### src/rtl/prbs_dac_mapper_if.sv
// Signal bundle between the PRBS source / register block and the DAC mapper.
// bit_valid is a one-cycle qualifier for bit_in with no ready: every pulse is consumed on that clock.
interface prbs_dac_mapper_if #(
    parameter int DAC_W  = 14,
    parameter int FRAC_W = 8
);
    logic                    enable;
    logic                    bit_in;
    logic                    bit_valid;
    logic                    polarity_inv;
    logic [DAC_W-1:0]        level_high;
    logic [DAC_W-1:0]        level_low;
    logic [DAC_W+FRAC_W-1:0] edge_step;
    logic [DAC_W-1:0]        dac_data;
    logic                    edge_busy;
    logic [31:0]             edge_count;
    logic [1:0]              state_dbg;

    modport master (
        output enable, bit_in, bit_valid, polarity_inv, level_high, level_low, edge_step,
        input  dac_data, edge_busy, edge_count, state_dbg
    );

    modport slave (
        input  enable, bit_in, bit_valid, polarity_inv, level_high, level_low, edge_step,
        output dac_data, edge_busy, edge_count, state_dbg
    );
endinterface

### src/rtl/prbs_dac_mapper.sv
// Maps the raw PRBS bit stream to DAC codes with a programmable linear edge ramp.
// acc holds the DAC code with FRAC_W fractional bits; dac_data is its integer part.
module prbs_dac_mapper #(
    parameter int DAC_W  = 14,
    parameter int FRAC_W = 8
) (
    input  logic             dac_clk,
    input  logic             reset_n,
    prbs_dac_mapper_if.slave bus
);
    localparam int AW = DAC_W + FRAC_W;

    localparam logic [1:0] ST_IDLE = 2'd0;
    localparam logic [1:0] ST_HOLD = 2'd1;
    localparam logic [1:0] ST_RAMP = 2'd2;

    logic [1:0]    state_q, state_d;
    logic [AW-1:0] acc_q, acc_d;
    logic          cur_bit_q, cur_bit_d;
    logic          edge_busy_q, edge_busy_d;
    logic [31:0]   edge_count_q, edge_count_d;

    logic             eb;
    logic             bit_change;
    logic             cur_bit_next;
    logic [DAC_W-1:0] tgt;
    logic [AW-1:0]    tgt_f;
    logic [AW-1:0]    low_f;
    logic [AW:0]      sum_ext;
    logic [AW-1:0]    diff;
    logic [AW-1:0]    step_acc;
    logic             step_done;

    assign eb         = bus.bit_in ^ bus.polarity_inv;
    assign bit_change = bus.enable && bus.bit_valid && (state_q != ST_IDLE) && (eb != cur_bit_q);

    // The target follows the bit captured this cycle, so a mid-ramp retarget steers at once.
    assign cur_bit_next = bit_change ? eb : cur_bit_q;
    assign tgt          = cur_bit_next ? bus.level_high : bus.level_low;
    assign tgt_f        = {tgt, {FRAC_W{1'b0}}};
    assign low_f        = {bus.level_low, {FRAC_W{1'b0}}};

    // One ramp step toward tgt_f; step_done means the target is reached this cycle.
    always_comb begin
        sum_ext   = {1'b0, acc_q} + {1'b0, bus.edge_step};
        diff      = acc_q - tgt_f;
        step_acc  = acc_q;
        step_done = 1'b0;
        if ((bus.edge_step == '0) || (acc_q == tgt_f)) begin
            step_done = 1'b1;
        end else if (acc_q < tgt_f) begin
            step_done = (sum_ext >= {1'b0, tgt_f});
            step_acc  = acc_q + bus.edge_step;
        end else begin
            step_done = (diff <= bus.edge_step);
            step_acc  = acc_q - bus.edge_step;
        end
    end

    always_comb begin
        state_d      = state_q;
        acc_d        = acc_q;
        cur_bit_d    = cur_bit_q;
        edge_count_d = edge_count_q + 32'(bit_change);
        if (!bus.enable) begin
            state_d   = ST_IDLE;
            acc_d     = low_f;
            cur_bit_d = 1'b0;
        end else begin
            case (state_q)
                ST_IDLE: begin
                    state_d   = ST_HOLD;
                    acc_d     = low_f;
                    cur_bit_d = 1'b0;
                end
                ST_HOLD: begin
                    cur_bit_d = cur_bit_next;
                    if (bit_change && !step_done) begin
                        state_d = ST_RAMP;
                        acc_d   = step_acc;
                    end else begin
                        acc_d = tgt_f;
                    end
                end
                ST_RAMP: begin
                    cur_bit_d = cur_bit_next;
                    if (step_done) begin
                        state_d = ST_HOLD;
                        acc_d   = tgt_f;
                    end else begin
                        acc_d = step_acc;
                    end
                end
                default: begin
                    state_d   = ST_IDLE;
                    acc_d     = low_f;
                    cur_bit_d = 1'b0;
                end
            endcase
        end
        edge_busy_d = (state_d == ST_RAMP);
    end

    always_ff @(posedge dac_clk) begin
        if (!reset_n) begin
            state_q      <= ST_IDLE;
            acc_q        <= '0;
            cur_bit_q    <= 1'b0;
            edge_busy_q  <= 1'b0;
            edge_count_q <= '0;
        end else begin
            state_q      <= state_d;
            acc_q        <= acc_d;
            cur_bit_q    <= cur_bit_d;
            edge_busy_q  <= edge_busy_d;
            edge_count_q <= edge_count_d;
        end
    end

    assign bus.dac_data   = acc_q[AW-1:FRAC_W];
    assign bus.edge_busy  = edge_busy_q;
    assign bus.edge_count = edge_count_q;
    assign bus.state_dbg  = state_q;
endmodule

### src/flat_wrapper.sv
// flat-port wrapper written by rule: the top's interface ports become plain ports
module prbs_dac_mapper_flat 
#(
    parameter int DAC_W  = 14,
    parameter int FRAC_W = 8
)
  (dac_clk, reset_n, bus_enable, bus_bit_in, bus_bit_valid, bus_polarity_inv, bus_level_high, bus_level_low, bus_edge_step, bus_dac_data, bus_edge_busy, bus_edge_count, bus_state_dbg);
  prbs_dac_mapper_if #(.DAC_W(DAC_W), .FRAC_W(FRAC_W)) bus_i ();
  input  logic dac_clk;
  input  logic reset_n;
  input wire logic [$bits(bus_i.enable)-1:0] bus_enable;
  input wire logic [$bits(bus_i.bit_in)-1:0] bus_bit_in;
  input wire logic [$bits(bus_i.bit_valid)-1:0] bus_bit_valid;
  input wire logic [$bits(bus_i.polarity_inv)-1:0] bus_polarity_inv;
  input wire logic [$bits(bus_i.level_high)-1:0] bus_level_high;
  input wire logic [$bits(bus_i.level_low)-1:0] bus_level_low;
  input wire logic [$bits(bus_i.edge_step)-1:0] bus_edge_step;
  output wire logic [$bits(bus_i.dac_data)-1:0] bus_dac_data;
  output wire logic [$bits(bus_i.edge_busy)-1:0] bus_edge_busy;
  output wire logic [$bits(bus_i.edge_count)-1:0] bus_edge_count;
  output wire logic [$bits(bus_i.state_dbg)-1:0] bus_state_dbg;
  assign bus_i.enable = bus_enable;
  assign bus_i.bit_in = bus_bit_in;
  assign bus_i.bit_valid = bus_bit_valid;
  assign bus_i.polarity_inv = bus_polarity_inv;
  assign bus_i.level_high = bus_level_high;
  assign bus_i.level_low = bus_level_low;
  assign bus_i.edge_step = bus_edge_step;
  assign bus_dac_data = bus_i.dac_data;
  assign bus_edge_busy = bus_i.edge_busy;
  assign bus_edge_count = bus_i.edge_count;
  assign bus_state_dbg = bus_i.state_dbg;
  prbs_dac_mapper #(.DAC_W(DAC_W), .FRAC_W(FRAC_W)) u_core (.dac_clk(dac_clk), .reset_n(reset_n), .bus(bus_i));
endmodule
### config.mk
export PLATFORM = ihp-sg13g2
export DESIGN_NAME = prbs_dac_mapper_flat
export DESIGN_NICKNAME = d
export VERILOG_FILES = /design/src/rtl/prbs_dac_mapper_if.sv /design/src/rtl/prbs_dac_mapper.sv /design/src/flat_wrapper.sv
export SDC_FILE = /design/constraint.sdc
export NUM_CORES = 1
export LEC_CHECK = 0
export ABC_AREA = 1
export BUFFER_PORTS_ARGS = -buffer_cell sg13g2_buf_2
export CORE_MARGIN = 24
export CORE_UTILIZATION = 54
export DETAILED_ROUTE_END_ITERATION = 12
export PLACE_DENSITY = 0.81
export SETUP_SLACK_MARGIN = 0.05
export SLEW_MARGIN = 40
export SYNTH_ARGS = -nofsm -noshare
export SYNTH_HDL_FRONTEND = slang
export SYNTH_SLANG_ARGS = --single-unit
### constraint.sdc
create_clock -name dac_clk -period 3.35 [get_ports dac_clk]
set_input_delay 0.1675 -clock dac_clk [delete_from_list [all_inputs] [get_ports dac_clk]]
set_output_delay 0.1675 -clock dac_clk [all_outputs]
set_load 0.1 [all_outputs]
### ihp-sg13g2_excerpts/config.mk
# Some lines of ihp-sg13g2/config.mk
# A value set with ?= is a default, which the design's own settings replace.
export DONT_USE_CELLS += \
sg13g2_lgcp_1 \
sg13g2_sighold \
sg13g2_slgcp_1 \
sg13g2_dfrbp_2
export IO_PLACER_V ?= Metal2
export IO_PLACER_H ?= Metal3
export MIN_ROUTING_LAYER    ?= Metal2
export MAX_ROUTING_LAYER    ?= Metal5
### ihp-sg13g2_excerpts/tech.lef
# Some lines of ihp-sg13g2/lef/sg13g2_tech.lef
LAYER Metal1
  TYPE ROUTING ;
  DIRECTION HORIZONTAL ;
  PITCH 0.42 ;
  WIDTH 0.16 ;
END Metal1
LAYER Metal2
  TYPE ROUTING ;
  DIRECTION VERTICAL ;
  PITCH 0.48 ;
  WIDTH 0.20 ;
END Metal2
LAYER Metal3
  TYPE ROUTING ;
  DIRECTION HORIZONTAL ;
  PITCH 0.42 ;
  WIDTH 0.20 ;
END Metal3
LAYER Metal4
  TYPE ROUTING ;
  DIRECTION VERTICAL ;
  PITCH 0.48 ;
  WIDTH 0.20 ;
END Metal4
LAYER Metal5
  TYPE ROUTING ;
  DIRECTION HORIZONTAL ;
  PITCH 0.42 ;
  WIDTH 0.20 ;
END Metal5
# Some lines of ihp-sg13g2/lef/sg13g2_stdcell.lef
SITE CoreSite
  CLASS CORE ;
  SIZE 0.48 BY 3.78 ;
END CoreSite
### ihp-sg13g2_excerpts/setRC.tcl
# Some lines of ihp-sg13g2/setRC.tcl
# Resistance in kohm and capacitance in pF, per um of wire. Final timing uses extracted values instead.
set_layer_rc -layer Metal2 -resistance 2.53519E-03 -capacitance 1.69121E-04
set_layer_rc -layer Metal3 -resistance 1.54329E-03 -capacitance 1.82832E-04
set_layer_rc -layer Metal4 -resistance 6.31424E-04 -capacitance 1.66454E-04
set_layer_rc -layer Metal5 -resistance 6.84051E-04 -capacitance 8.57431E-05
set_wire_rc -signal -resistance 2.07259E-03 -capacitance 1.73072E-04
set_wire_rc -clock -resistance 2.48603E-03 -capacitance 1.44812E-04
### ihp-sg13g2_excerpts/cells.lib
/* An excerpt, not the whole library; the values are those that the flow read. It holds, for a
   selection of cell families, the type with the most instances after synthesis (run 1). It also
   covers part of the worst setup path after synthesis (run 1). Delay tables are given for some arcs
   of that path. The other tables are samples, cut to their first index points. Everything else is
   left out. */
/* ihp-sg13g2/lib/sg13g2_stdcell_typ_1p20V_25C.lib */
library (sg13g2_stdcell_typ_1p20V_25C) {
  delay_model : table_lookup;
  capacitive_load_unit (1,pf);
  leakage_power_unit : "1pW";
  time_unit : "1ns";
  voltage_unit : "1V";
  input_threshold_pct_fall : 50;
  input_threshold_pct_rise : 50;
  nom_temperature : 25;
  nom_voltage : 1.2;
  output_threshold_pct_fall : 50;
  output_threshold_pct_rise : 50;
  slew_lower_threshold_pct_fall : 20;
  slew_lower_threshold_pct_rise : 20;
  slew_upper_threshold_pct_fall : 80;
  slew_upper_threshold_pct_rise : 80;
  operating_conditions (sg13g2_stdcell_typ_1p20V_25C) {
    process : 1;
    temperature : 25;
    voltage : 1.2;
  }
  lu_table_template (TIMING_DELAY_7x7ds1) {
    variable_1 : input_net_transition;
    variable_2 : total_output_net_capacitance;
  }
  power_lut_template (passive_POWER_7x1ds1) {
    variable_1 : input_transition_time;
  }
  cell (sg13g2_buf_16) {
    area : 45.36;
    pin (X) {
      direction : "output";
      function : "A";
      max_capacitance : 4.8;
      timing () {
        related_pin : "A";
        timing_sense : positive_unate;
        timing_type : combinational;
        cell_rise (TIMING_DELAY_7x7ds1) {
          index_1 ("0.0186, 0.0966, 0.174, 0.3294, 0.6408, 1.263, 2.5074");
          index_2 ("0.001, 0.3744, 0.624, 1.0368, 1.728, 2.88, 4.8");
          values ( \
            "0.0559696, 0.129942, 0.174003, 0.246122, 0.366899, 0.567565, 0.901839", \
            "0.09361, 0.168776, 0.212744, 0.284899, 0.405533, 0.606663, 0.940961", \
            "0.118026, 0.195208, 0.238981, 0.311206, 0.431669, 0.632459, 0.966917", \
            "0.153532, 0.234971, 0.278392, 0.350112, 0.470125, 0.670778, 1.00496", \
            "0.20233, 0.294003, 0.336776, 0.408536, 0.527923, 0.72739, 1.06152", \
            "0.267844, 0.375442, 0.419163, 0.490642, 0.60992, 0.808407, 1.14129", \
            "0.357741, 0.487835, 0.534002, 0.609052, 0.728364, 0.926306, 1.25873" \
          );
        }
      }
    }
    pin (A) {
      direction : "input";
      capacitance : 0.0170499;
    }
  }
  cell (sg13g2_dfrbpq_1) {
    area : 48.9888;
    cell_leakage_power : 510.516;
    pin (Q) {
      direction : "output";
      function : "IQ";
      max_capacitance : 0.3;
    }
    pin (CLK) {
      direction : "input";
      capacitance : 0.00276968;
      internal_power () {
        rise_power (passive_POWER_7x1ds1) {
          index_1 ("0.0186, 0.0966, 0.174");
          values ( \
            "0.0110468, 0.0106605, 0.0106869" \
          );
        }
      }
    }
    pin (D) {
      direction : "input";
      capacitance : 0.00141962;
    }
    pin (RESET_B) {
      direction : "input";
      capacitance : 0.00508666;
    }
    ff (IQ,IQN) {
      clear : "RESET_B'";
      clocked_on : "CLK";
      next_state : "D";
    }
  }
  cell (sg13g2_inv_1) {
    area : 5.4432;
    cell_leakage_power : 63.0032;
    pin (Y) {
      direction : "output";
      function : "!(A)";
      max_capacitance : 0.3;
      timing () {
        related_pin : "A";
        timing_sense : negative_unate;
        timing_type : combinational;
        cell_rise (TIMING_DELAY_7x7ds1) {
          index_1 ("0.0186, 0.0966, 0.174, 0.3294, 0.6408, 1.263, 2.5074");
          index_2 ("0.001, 0.0234, 0.039, 0.0648, 0.108, 0.18, 0.3");
          values ( \
            "0.0205647, 0.0848969, 0.128137, 0.199515, 0.318905, 0.518173, 0.849492", \
            "0.0398334, 0.127379, 0.172342, 0.243951, 0.363448, 0.563548, 0.894211", \
            "0.0494593, 0.16103, 0.211237, 0.285953, 0.405855, 0.604919, 0.93662", \
            "0.06145, 0.213087, 0.276414, 0.363301, 0.491278, 0.693125, 1.02497", \
            "0.0755205, 0.288689, 0.374069, 0.487653, 0.64212, 0.86334, 1.20383", \
            "0.0904964, 0.386189, 0.508826, 0.663145, 0.869187, 1.1435, 1.52963", \
            "0.103076, 0.507299, 0.680755, 0.904929, 1.19043, 1.56201, 2.05537" \
          );
        }
      }
    }
    pin (A) {
      direction : "input";
      capacitance : 0.00286745;
    }
  }
  cell (sg13g2_nand2_1) {
    area : 7.2576;
    cell_leakage_power : 81.2456;
    pin (Y) {
      direction : "output";
      function : "!(A*B)";
      max_capacitance : 0.3;
    }
    pin (A) {
      direction : "input";
      capacitance : 0.00288593;
    }
    pin (B) {
      direction : "input";
      capacitance : 0.00297812;
    }
  }
  cell (sg13g2_nor2_1) {
    area : 7.2576;
    cell_leakage_power : 82.9235;
    pin (Y) {
      direction : "output";
      function : "!(A+B)";
      max_capacitance : 0.3;
    }
    pin (A) {
      direction : "input";
      capacitance : 0.00304068;
    }
    pin (B) {
      direction : "input";
      capacitance : 0.00291906;
    }
  }
  cell (sg13g2_nor2_2) {
    area : 10.8864;
    pin (Y) {
      direction : "output";
      function : "!(A+B)";
      max_capacitance : 0.3;
      timing () {
        related_pin : "B";
        timing_sense : negative_unate;
        timing_type : combinational;
        cell_rise (TIMING_DELAY_7x7ds1) {
          index_1 ("0.0186, 0.0966, 0.174, 0.3294, 0.6408, 1.263, 2.5074");
          index_2 ("0.001, 0.0234, 0.039, 0.0648, 0.108, 0.18, 0.3");
          values ( \
            "0.0310609, 0.0993172, 0.144975, 0.219761, 0.344584, 0.552478, 0.899323", \
            "0.0515849, 0.133242, 0.179925, 0.255235, 0.380412, 0.588677, 0.935714", \
            "0.062146, 0.161613, 0.212425, 0.289809, 0.415365, 0.623506, 0.970105", \
            "0.0767924, 0.204997, 0.266687, 0.354271, 0.486423, 0.696637, 1.04305", \
            "0.0960221, 0.26652, 0.346924, 0.456857, 0.612191, 0.839146, 1.19266", \
            "0.121341, 0.34647, 0.454533, 0.599503, 0.797765, 1.07213, 1.46405", \
            "0.153764, 0.45101, 0.594452, 0.790402, 1.05603, 1.41106, 1.90204" \
          );
        }
      }
    }
    pin (A) {
      direction : "input";
      capacitance : 0.00580332;
    }
    pin (B) {
      direction : "input";
      capacitance : 0.00560432;
    }
  }
}
# The excerpt's cells in the synthesized netlist (run 1)
# cell count total_area_um2
set synth_cells_by_type {}
lappend synth_cells_by_type {nand2_1 187 1357.2}
lappend synth_cells_by_type {nor2_1 129 936.2}
lappend synth_cells_by_type {inv_1 126 685.8}
lappend synth_cells_by_type {dfrbpq_1 57 2792.4}
lappend synth_cells_by_type {nor2_2 6 65.3}
lappend synth_cells_by_type {buf_16 1 45.4}
lappend synth_cells_by_type {{other types (25)} 496 5049.2}
lappend synth_cells_by_type {{all cells} 1002 10931.5}

# Slew, load and delay along the worst setup path after synthesis (run 1)
# No wires, ideal clock.
dict set report synth_launch {
  kind {register to register}
  launch_clock_arrival_ns 0.0000
}
# cell pins edge_in_out in_slew_ns fanout load_cap_pF cell_delay_ns
set synth_path_arcs {}
lappend synth_path_arcs {dfrbpq_1 {CLK to Q} {rise to rise} 0.0000 3 0.1196 0.4794}
lappend synth_path_arcs {buf_16 {A to X} {rise to rise} 0.4890 6 0.0231 0.1837}
lappend synth_path_arcs {nor2_2 {B to Y} {rise to fall} 0.0409 2 0.0083 0.0361}
lappend synth_path_arcs {nor2_2 {B to Y} {fall to rise} 0.0936 3 0.0124 0.0919}
lappend synth_path_arcs {o21ai_1 {B1 to Y} {rise to fall} 0.0794 1 0.0055 0.0687}
lappend synth_path_arcs {a21oi_2 {B1 to Y} {fall to rise} 0.0588 5 0.0152 0.0975}
lappend synth_path_arcs {nand2_1 {A to Y} {rise to fall} 0.0940 1 0.0056 0.0750}
lappend synth_path_arcs {inv_2 {A to Y} {fall to rise} 0.0940 3 0.0089 0.0490}
lappend synth_path_arcs {nand2_1 {A to Y} {rise to fall} 0.0392 1 0.0056 0.0564}
lappend synth_path_arcs {inv_2 {A to Y} {fall to rise} 0.0940 3 0.0089 0.0490}
lappend synth_path_arcs {nand2_1 {A to Y} {rise to fall} 0.0392 1 0.0056 0.0564}
lappend synth_path_arcs {inv_2 {A to Y} {fall to rise} 0.0940 3 0.0089 0.0490}
lappend synth_path_arcs {{[38 not listed]} -- -- -- -- -- --}
lappend synth_path_arcs {nand2_2 {A to Y} {rise to fall} 0.0414 1 0.0056 0.0445}
lappend synth_path_arcs {inv_2 {A to Y} {fall to rise} 0.0776 3 0.0089 0.0448}
lappend synth_path_arcs {nand2_1 {A to Y} {rise to fall} 0.0363 1 0.0056 0.0554}
lappend synth_path_arcs {inv_2 {A to Y} {fall to rise} 0.0940 3 0.0116 0.0546}
lappend synth_path_arcs {nand2_2 {A to Y} {rise to fall} 0.0443 1 0.0056 0.0454}
lappend synth_path_arcs {inv_2 {A to Y} {fall to rise} 0.0776 3 0.0089 0.0448}
lappend synth_path_arcs {nand2_1 {A to Y} {rise to fall} 0.0363 1 0.0056 0.0554}
lappend synth_path_arcs {inv_2 {A to Y} {fall to rise} 0.0940 3 0.0116 0.0546}
lappend synth_path_arcs {nand2_2 {A to Y} {rise to fall} 0.0443 2 0.0057 0.0456}
lappend synth_path_arcs {inv_1 {A to Y} {fall to rise} 0.0779 2 0.0060 0.0534}
lappend synth_path_arcs {nor2_1 {B to Y} {rise to fall} 0.0437 1 0.0028 0.0336}
lappend synth_path_arcs {nor3_1 {C to Y} {fall to rise} 0.0809 1 0.0014 0.0786}
dict set report synth_path_end {
  t_arrival_ns 4.0661
  t_required_ns 3.2187
  setup_slack_ns -0.8475
}

==> flow_metrics.env, run 1 <==
export IMPL_worst_pin_slew_ps=473
export IMPL_powerDensity_mw_per_mm2=167
export IMPL_relSlewSlack_pct=81.1
export IMPL_numCtsBuffers=17
export IMPL_rows=36
export IMPL_internal_power_mw=1.98
export IMPL_nFillCells=610
export IMPL_ir_worst_vdd_mv=7.33
export IMPL_path_buf_inv=9
export IMPL_hold_viol_final=0
export IMPL_cts_tree="done"
export IMPL_rsz0062_at_grt="true"
export IMPL_netlist_top_cells_area="dfrbpq_1 26%, nand2_1 12%, nor2_1 8.6%, inv_1 6.3%, xnor2_1 5.7%"
export IMPL_synth_ff_type="dfrbpq_1"
export IMPL_holdCritStartpoint="reset_n"
export IMPL_finalNetCount=1688
export IMPL_cts_hold_buffers=0
export IMPL_slowest_delay_ps=230
export IMPL_wl_per_cell_um=26.4
export IMPL_slew_viol_final=0
export IMPL_top_layer_used="Metal5"
export IMPL_layout_drive_gt1_share_pct=19.9
export IMPL_hold_depth=2
export IMPL_clkPwrFrac_pct=38.6
export IMPL_worstPathMaxFanout=7
export IMPL_root_buffer="buf_8"
export IMPL_cts_sinks=57
export IMPL_grt_max_degree=17
export IMPL_min_period_over_period_pct=132
export IMPL_critPathRequiredTime_ps=3520
export IMPL_grt_ovfl_total=0
export IMPL_finalSetupViolCount=33
export IMPL_initial_utilization_pct=56.5
export IMPL_tap_cells=0
export IMPL_p_comb_share_pct=27.7
export IMPL_rrSetupSlack_ps=-1080
export IMPL_dr_first_iter_drc_count=1144
export IMPL_core_area_mm2=0.0193
export IMPL_cp_end_kind="flip-flop"
export IMPL_drc=0
export IMPL_clockBufferDepth=2
export IMPL_clock_skew_ps=4.42
export IMPL_yosys_area_top_type="dfrbpq_1"
export IMPL_synth_top_area_share_pct=25.5
export IMPL_arrival_ps=4600
export IMPL_pin_count=105
export IMPL_fmax_mhz=226
export IMPL_synth_cell_types=31
export IMPL_power_switching_mw=0.826
export IMPL_grt_usage_pct=13.4
export IMPL_clk_pin_slew_ps=30
export IMPL_setup_ws_ps=-1080
export IMPL_diodes=0
export IMPL_p_leak_nw=318
export IMPL_antenna_found_initial=0
export IMPL_critPathTopFamily="simple AND/OR/NAND/NOR gates"
export IMPL_via_count=9992
export IMPL_drt_metal2_wl_um=18900
export IMPL_hp_class="input pin to flip-flop"
export IMPL_syn_area_mm2=0.0109
export IMPL_die_h_um=190
export IMPL_slowest_stage="nor2_1"
export IMPL_io_buffers=104
export IMPL_clk_latency_ps=300
export IMPL_metal3_length_um=15900
export IMPL_routed_wl_um=43500
export IMPL_p_seq_share_pct=33.7
export IMPL_utilization_pct=87.0
export IMPL_fin_crit_ps=4430
export IMPL_cp_startpoint="u_core.bus.edge_busy"
export IMPL_status="finished, violations left"
export IMPL_syn_mean_instance_area_um2=10.9
export IMPL_final_cells=1645
export IMPL_drtAntennaViolNets=0
export IMPL_reg2reg_from="u_core.bus.edge_busy"
export IMPL_drv_fanout=1
export IMPL_dp_hpwl_um=22300
export IMPL_syn_inst=1002
export IMPL_p_sw_share_pct=29.5
export IMPL_path_class="flip-flop to flip-flop"
export IMPL_ctsHtreeMaxLevel=4
export IMPL_syn2layout_area_growth_pct=53.9
export IMPL_die_x_um=190
export IMPL_grt_pass1_vias=8579
export IMPL_grt_pass1_wl_um=55900
export IMPL_gp_congestion=0.509
export IMPL_synth_warnings=1
export IMPL_dieArea_mm2=0.0362
export IMPL_maxCapViolations=0
export IMPL_synth_seq_area_share_pct=25.5
export IMPL_critPathMostFrequentCell="nand2_2"
export IMPL_crit_path_start_kind="flip-flop"
export IMPL_yosysMostFrequentCell="nand2_1"
export IMPL_min_to="u_core.acc_q[9]"
export IMPL_drt_pass1_iterations=5
export IMPL_synth_commonest_cells="187 x nand2_1, 129 x nor2_1, 126 x inv_1"
export IMPL_viasPerCell=6.07
export IMPL_numPlacedInstances=1314
export IMPL_violations="fanout limit, setup timing"
export IMPL_wl_metal4_um=8330
export IMPL_ys_ff_latch=57
export IMPL_rr_worst_depth=45
export IMPL_r2r_end="u_core.acc_q[15]"
-- flip-flops by register name (all words and copies together) (netlist names) --
signal                 flops
u_core.acc_q              22
u_core.cur_bit_q           1
u_core.bus.state_dbg       1
u_core.bus.edge_busy       1
u_core.bus.edge_count     32
-- how the worst max path moves through the flow --
| stage | slack [ps] | end | cells after the start |
|---|---|---|---|
| CTS | -210 | u_core.acc_q[20] | 49 |
| floorplan | -440 | u_core.bus.edge_count[31] | 61 |
| detailed placement | -370 | u_core.acc_q[20] | 50 |
| global route | -1210 | u_core.acc_q[21] | 49 |
| global placement | -170 | u_core.acc_q[20] | 50 |
| finish | -1080 | u_core.acc_q[15] | 45 |
-- metal layers --
layer   GRT usage (%)  up-vias
Metal1              -     4379
Metal2           33.5     4429
Metal3           18.8     1136
Metal4           3.26       48
Metal5         0.0581        -
-- cell type report --
class / count / area [um2] / area share (%)
multi-input combinational: 758 / 7240 / 43.0
timing repair buffer: 592 / 4640 / 27.6
sequential: 57 / 2800 / 16.6
inverter: 149 / 882 / 5.24
clock buffer: 25 / 807 / 4.80
tie: 57 / 414 / 2.46
clock inverter: 7 / 38.1 / 0.227
-- repair_timing --
| action | CTS | global route |
|---|---|---|
| setup endpoints to repair | 25 | 33 |
| pin swaps | 22 | 51 |
| setup buffers | 212 | 138 |
| resized for setup | 39 | 59 |
-- cell usage in the layout (no fill, tap or decap), drive strengths merged --
cell    count
a21o        9
a21oi      47
a221oi      5
a22oi       7
and2        5
and4        1
buf       617
dfrbpq     57
inv       156
nand2     234
nand2b     48
nand3      64
nand3b      2
nand4       4
nor2      135
nor2b      35
nor3       49
nor4        4
o21ai      46
tiehi      57
xnor2      43
xor2       20
-- power by group through the flow --
stage / combinational (mW) / clock (mW) / sequential (mW)
3_5_place_dp: 0.592 / 0 / 0.951
3_3_place_gp: 0.578 / 0 / 0.951
6_report: 0.776 / 1.08 / 0.945
5_1_grt: 0.828 / 1.12 / 0.946
2_1_floorplan: 0.417 / 0 / 0.951
4_1_cts: 0.654 / 1.06 / 0.943
-- through the flow --
step                hold slack [ps]  power [mW]  TNS [ps]  setup slack [ps]  instance area, um2
floorplan                       259        1.37     -1940              -444               11400
global placement                306        1.53     -2240              -171               13400
detailed placement              320        1.54     -4520              -369               13400
CTS                            63.1        2.66     -2470              -215               16000
global route                   80.1        2.89    -26400             -1210               16800
finish                          105        2.80    -19160             -1080               16800
-- cell families (layout without fill, tap and decap cells) --
family	after synthesis	in the layout	synth area share, %
and+or+nand+nor	581	581	44.4
AOI/OAI and AO/OA	114	114	10.3
xor gates and xnor gates	63	63	8.37
other	1	57	0.0664
DFF	57	57	25.5
buffers and inverters	186	773	11.4
Power figures use the tool's default switching activity.
==> run 2: changes to the inputs <==
Settings changed: CORE_MARGIN 24 to default, CTS_CLUSTER_DIAMETER from default to 50, HOLD_SLACK_MARGIN from default to 0.15.
==> run 2 against run 1 <==
The flow still finishes with violations (fanout limit, setup timing). Count of clock-buffer cells in the layout stayed put. First-iteration DRC count fell by 17%. Total power fell by 1.2%. Utilization fell by 6.8 points. Critical path depth increased by 5. Register-to-register slack better by 130 ps. Sequential power barely moved. Largest power group unchanged.
==> flow_metrics.env, run 2 (same netlist as run 1, synthesis figures left out) <==
export IMPL_status="finished, violations left"
export IMPL_violations="fanout limit, setup timing"
export IMPL_place_worst_setup_slack_ps=-301
export IMPL_largest_register_ffs=32
export IMPL_maxCapViolations=0
export IMPL_wl_per_cell_um=24.7
export IMPL_io_buffers=104
export IMPL_r2r_end="u_core.acc_q[20]"
export IMPL_critPathRequiredTime_ps=3520
export IMPL_grt_pass1_wl_um=52800
export IMPL_grt_usage_pct=14.7
export IMPL_slew_viol_final=0
export IMPL_drc=0
export IMPL_finalNetCount=1551
export IMPL_drv_fanout=1
export IMPL_dieArea_mm2=0.0314
export IMPL_crit_path_start_kind="flip-flop"
export IMPL_powerDensity_mw_per_mm2=174
export IMPL_hp_class="input pin to flip-flop"
export IMPL_metal3_length_um=13400
export IMPL_pin_count=105
export IMPL_slowest_delay_ps=200
export IMPL_dr_first_iter_drc_count=948
export IMPL_drtAntennaViolNets=0
export IMPL_rr_worst_depth=50
export IMPL_numCtsBuffers=17
export IMPL_die_h_um=177
export IMPL_clk_pin_slew_ps=30
export IMPL_critPathMostFrequentCell="nand2_2"
export IMPL_rrSetupSlack_ps=-950
export IMPL_hold_depth=4
export IMPL_hold_viol_final=0
export IMPL_setup_ws_ps=-949
export IMPL_cts_tree="done"
export IMPL_diodes=0
export IMPL_viasPerCell=5.96
export IMPL_grt_max_degree=17
export IMPL_routed_wl_um=37200
export IMPL_clock_skew_ps=25.8
export IMPL_relSlewSlack_pct=80.4
export IMPL_holdCritStartpoint="bus_level_low[7]"
export IMPL_layout_drive_gt1_share_pct=21.4
export IMPL_clk_latency_ps=310
export IMPL_reg2reg_from="u_core.bus.edge_busy"
export IMPL_via_count=8988
export IMPL_min_to="u_core.acc_q[15]"
export IMPL_cts_sinks=57
export IMPL_path_class="flip-flop to flip-flop"
export IMPL_grt_ovfl_total=0
export IMPL_finalSetupViolCount=28
export IMPL_drt_metal2_wl_um=16400
export IMPL_clockBufferDepth=2
export IMPL_numPlacedInstances=1315
export IMPL_slowest_stage="dfrbpq_2"
export IMPL_drt_pass1_iterations=5
export IMPL_ctsHtreeMaxLevel=4
export IMPL_antenna_found_initial=0
export IMPL_layout_commonest_cell="buf_1"
export IMPL_cp_end_kind="flip-flop"
export IMPL_fin_crit_ps=4300
export IMPL_final_cells=1508
export IMPL_die_x_um=177
export IMPL_gp_congestion=0.518
export IMPL_core_area_mm2=0.0198
export IMPL_rsz0062_at_grt="true"
export IMPL_tap_cells=0
export IMPL_layout_common_cells="325 x buf_1, 147 x nand2_1, 123 x inv_1, 123 x buf_2, 119 x nor2_1"
export IMPL_root_buffer="buf_8"
export IMPL_p_leak_nw=376
export IMPL_initial_utilization_pct=55.2
export IMPL_worstPathMaxFanout=6
export IMPL_rows=37
export IMPL_syn2layout_area_growth_pct=45.2
export IMPL_ir_worst_vdd_mv=5.53
export IMPL_worst_pin_slew_ps=492
export IMPL_min_period_over_period_pct=128
export IMPL_wl_metal4_um=7110
export IMPL_grt_pass1_vias=8004
export IMPL_tns_ps=-11660
export IMPL_arrival_ps=4470
export IMPL_fmax_mhz=233
export IMPL_nFillCells=809
export IMPL_dp_hpwl_um=21200
-- run 2: stage by stage --
| stage | utilization (%) | cell area [um2] | total power, mW | hold slack, ps |
|---|---|---|---|---|
| 2_1_floorplan | - | 11400 | 1.37 | 259 |
| 4_1_cts | 78.7 | 15600 | 2.66 | 150 |
| 6_report | 80.2 | 15900 | 2.77 | 171 |
| 3_3_place_gp | 67.8 | 13400 | 1.53 | 308 |
| 3_5_place_dp | 67.8 | 13400 | 1.54 | 311 |
| 5_1_grt | 80.2 | 15900 | 2.87 | 162 |
-- run 2: worst max-delay path: cells and delay by family, from the launching register on --
kind            cells  cell delay [ps]
compound gates      1               50
buf+inv             2              180
xor+xnor            1              180
flops               1              200
simple gates       46             3580
-- run 2: where the power goes --
part           switching, mW  internal, mW
clock                  0.315         0.748
sequential           0.00884         0.934
combinational          0.468         0.295
total                  0.791          1.98
-- run 2: layer usage --
metal   track usage [%]  share of wire, %  vias to the layer above
Metal5                0              0.77                        -
Metal4             3.66                19                       48
Metal3             19.3                36                      912
Metal2             38.6                44                     3917
Metal1                -                 -                     4111
-- run 2: layout make-up --
cell class                 instances  area (um2)  area share [%]
multi-input combinational        758        7220            45.5
timing repair buffer             455        3720            23.5
sequential                        57        2800            17.6
clock buffer                      25         807            5.09
clock inverter                     7        38.1           0.240
inverter                         149         878            5.53
tie                               57         414            2.61
-- run 2: worst max-delay path by stage --
stage | startpoint | endpoint | slack (ps) | depth (start not counted)
3_5_place_dp | bus_enable | u_core.acc_q[21] | -300 | 51
6_report | u_core.bus.edge_busy | u_core.acc_q[20] | -950 | 50
3_3_place_gp | bus_edge_step[1] | u_core.acc_q[17] | -120 | 40
4_1_cts | u_core.bus.edge_busy | u_core.acc_q[20] | -230 | 48
5_1_grt | u_core.bus.edge_busy | u_core.acc_q[20] | -1140 | 51
2_1_floorplan | u_core.bus.edge_busy | u_core.bus.edge_count[31] | -440 | 61
-- run 2: what timing repair did --
| item | CTS | global route |
|---|---|---|
| setup buffers | 158 | 70 |
| endpoints found under the hold margin | 9 | 0 |
| hold buffers | 5 | 0 |
| setup endpoints to repair | 24 | 27 |
| gates resized for setup | 47 | 44 |
| pin swaps | 35 | 74 |
| cloned | 0 | 0 |
==> run 3: changes to the inputs <==
Settings changed: SETUP_SLACK_MARGIN 0.05 to 0.2.
==> run 3 against run 2 <==
The flow still finishes with violations (fanout limit, setup timing). Cell area fell by 0.18%. Global-route usage fell by 1.7 points. Total power fell by 2.2%. Combinational power fell by 1%. Clock skew fell by 14 ps. Die area did not move. Sequential share of layout area barely moved. Sequential cell count did not move. Count of clock-buffer cells in the layout fell by 8. Clock power fell by 5%. Worst setup slack improved by 120 ps. Critical path type unchanged. Largest power group unchanged. Highest routed layer unchanged.
==> flow_metrics.env, run 3 (same netlist as run 1, synthesis figures left out) <==
export IMPL_path_class="flip-flop to flip-flop"
export IMPL_cts_sinks=57
export IMPL_tap_cells=0
export IMPL_dieArea_mm2=0.0314
export IMPL_hold_viol_final=0
export IMPL_antenna_found_initial=0
export IMPL_postPlaceCellArea_mm2=0.0134
export IMPL_grt_usage_pct=13.0
export IMPL_arrival_ps=4350
export IMPL_die_h_um=177
export IMPL_clk_pin_slew_ps=30
export IMPL_rows=37
export IMPL_numCtsBuffers=17
export IMPL_worst_pin_slew_ps=460
export IMPL_min_period_over_period_pct=125
export IMPL_fin_crit_ps=4180
export IMPL_drc=0
export IMPL_violations="fanout limit, setup timing"
export IMPL_pin_count=105
export IMPL_final_area_mm2=0.0158
export IMPL_layout_common_cells="288 x buf_1, 160 x nand2_1, 129 x buf_2"
export IMPL_worstPathMaxFanout=6
export IMPL_crit_cells=50
export IMPL_syn2layout_area_growth_pct=45.0
export IMPL_layout_commonest_cell="buf_1"
export IMPL_die_x_um=177
export IMPL_wl_metal4_um=5120
export IMPL_io_buffers=104
export IMPL_diodes=0
export IMPL_viasPerCell=5.73
export IMPL_drt_metal2_wl_um=16400
export IMPL_rsz0062_at_grt="true"
export IMPL_initial_utilization_pct=55.2
export IMPL_metal3_length_um=12600
export IMPL_root_buffer="buf_8"
export IMPL_place_worst_setup_slack_ps=-332
export IMPL_critPathMostFrequentCell="nand2_2"
export IMPL_relSlewSlack_pct=81.7
export IMPL_ctsHtreeMaxLevel=4
export IMPL_ir_worst_vdd_mv=6.48
export IMPL_slowest_delay_ps=180
export IMPL_clockBufferDepth=2
export IMPL_layout_drive_gt1_share_pct=22.0
export IMPL_top_layer_used="Metal5"
export IMPL_gp_congestion=0.508
export IMPL_cts_tree="done"
export IMPL_rr_worst_depth=50
export IMPL_core_area_mm2=0.0198
export IMPL_cp_end_kind="flip-flop"
export IMPL_dr_first_iter_drc_count=766
export IMPL_whs_ps=173
export IMPL_grt_ovfl_total=0
export IMPL_clock_skew_ps=12.1
export IMPL_maxCapViolations=0
export IMPL_powerDensity_mw_per_mm2=171
export IMPL_largest_register_ffs=32
export IMPL_hp_class="input pin to flip-flop"
export IMPL_slowest_stage="dfrbpq_2"
export IMPL_fmax_mhz=239
export IMPL_dp_hpwl_um=21100
export IMPL_status="finished, violations left"
export IMPL_utilization_pct=80.0
export IMPL_drtAntennaViolNets=0
export IMPL_routed_wl_um=34200
export IMPL_crit_path_start_kind="flip-flop"
export IMPL_path_buf_inv=4
export IMPL_p_total_mw=2.71
export IMPL_grt_pass1_wl_um=47500
export IMPL_p_leak_nw=384
export IMPL_hold_depth=4
export IMPL_drv_fanout=1
export IMPL_grt_pass1_vias=7659
export IMPL_grt_max_degree=17
export IMPL_critPathTopFamily="simple AND/OR/NAND/NOR gates"
export IMPL_via_count=8505
export IMPL_wl_per_cell_um=23.0
export IMPL_critPathRequiredTime_ps=3520
export IMPL_drt_pass1_iterations=5
export IMPL_clk_latency_ps=290
export IMPL_finalNetCount=1536
export IMPL_finalSetupViolCount=27
export IMPL_nFillCells=788
export IMPL_setup_ws_ps=-829
export IMPL_slew_viol_final=0
## run 3: cell types whose count changed in the layout (fill, tap and decap cells not counted), sizes merged
cell / delta
buf: -21
dlygate4sd3: -2
## run 3: worst paths after layout
check / startpoint / end / slack (ps)
setup reg to reg: u_core.bus.edge_busy / u_core.acc_q[20] / -830
hold / removal: bus_level_low[8] / u_core.acc_q[16] / 170
hold reg to reg: u_core.bus.edge_count[13] / u_core.bus.edge_count[13] / 330
setup / recovery: u_core.bus.edge_busy / u_core.acc_q[20] / -830
## run 3: cell type report
type / instances / area [um2] / area share (%)
multi-input combinational: 758 / 7190 / 45.4
timing repair buffer: 440 / 3780 / 23.9
sequential: 57 / 2800 / 17.6
inverter: 149 / 875 / 5.52
clock buffer: 17 / 749 / 4.73
tie: 57 / 414 / 2.61
clock inverter: 7 / 38.1 / 0.240
## run 3: metrics by stage
step	setup TNS (ps)	cells
2_1_floorplan	-1960	1058
3_3_place_gp	-1530	1314
3_5_place_dp	-3140	1314
4_1_cts	-2360	1441
5_1_grt	-23100	1485
6_report	-16390	1485
## run 3: repair_timing
| action | CTS | global route |
|---|---|---|
| endpoints found under the hold margin | 7 | 0 |
| pin swaps | 20 | 40 |
| setup buffers | 100 | 44 |
| setup endpoints to repair | 26 | 29 |
| hold buffers | 3 | 0 |
| resized for setup | 36 | 67 |
## run 3: power breakdown
part	total, mW	internal [mW]	switching, mW
clock	1.01	0.719	0.290
sequential	0.945	0.935	0.0104
combinational	0.753	0.311	0.442
## run 3: routing by layer
layer | vias up | GRT usage (%)
Metal4 | 11 | 1.76
Metal5 | - | 0
Metal1 | 4074 | -
Metal2 | 3710 | 33.8
Metal3 | 710 | 18.4
## run 3: worst min-delay path, delay by kind of cell
family / cells / cell delay (ps)
AO/OA/AOI/OAI: 1 / 70
AND/OR/NAND/NOR: 2 / 120
buffers and inverters: 1 / 60
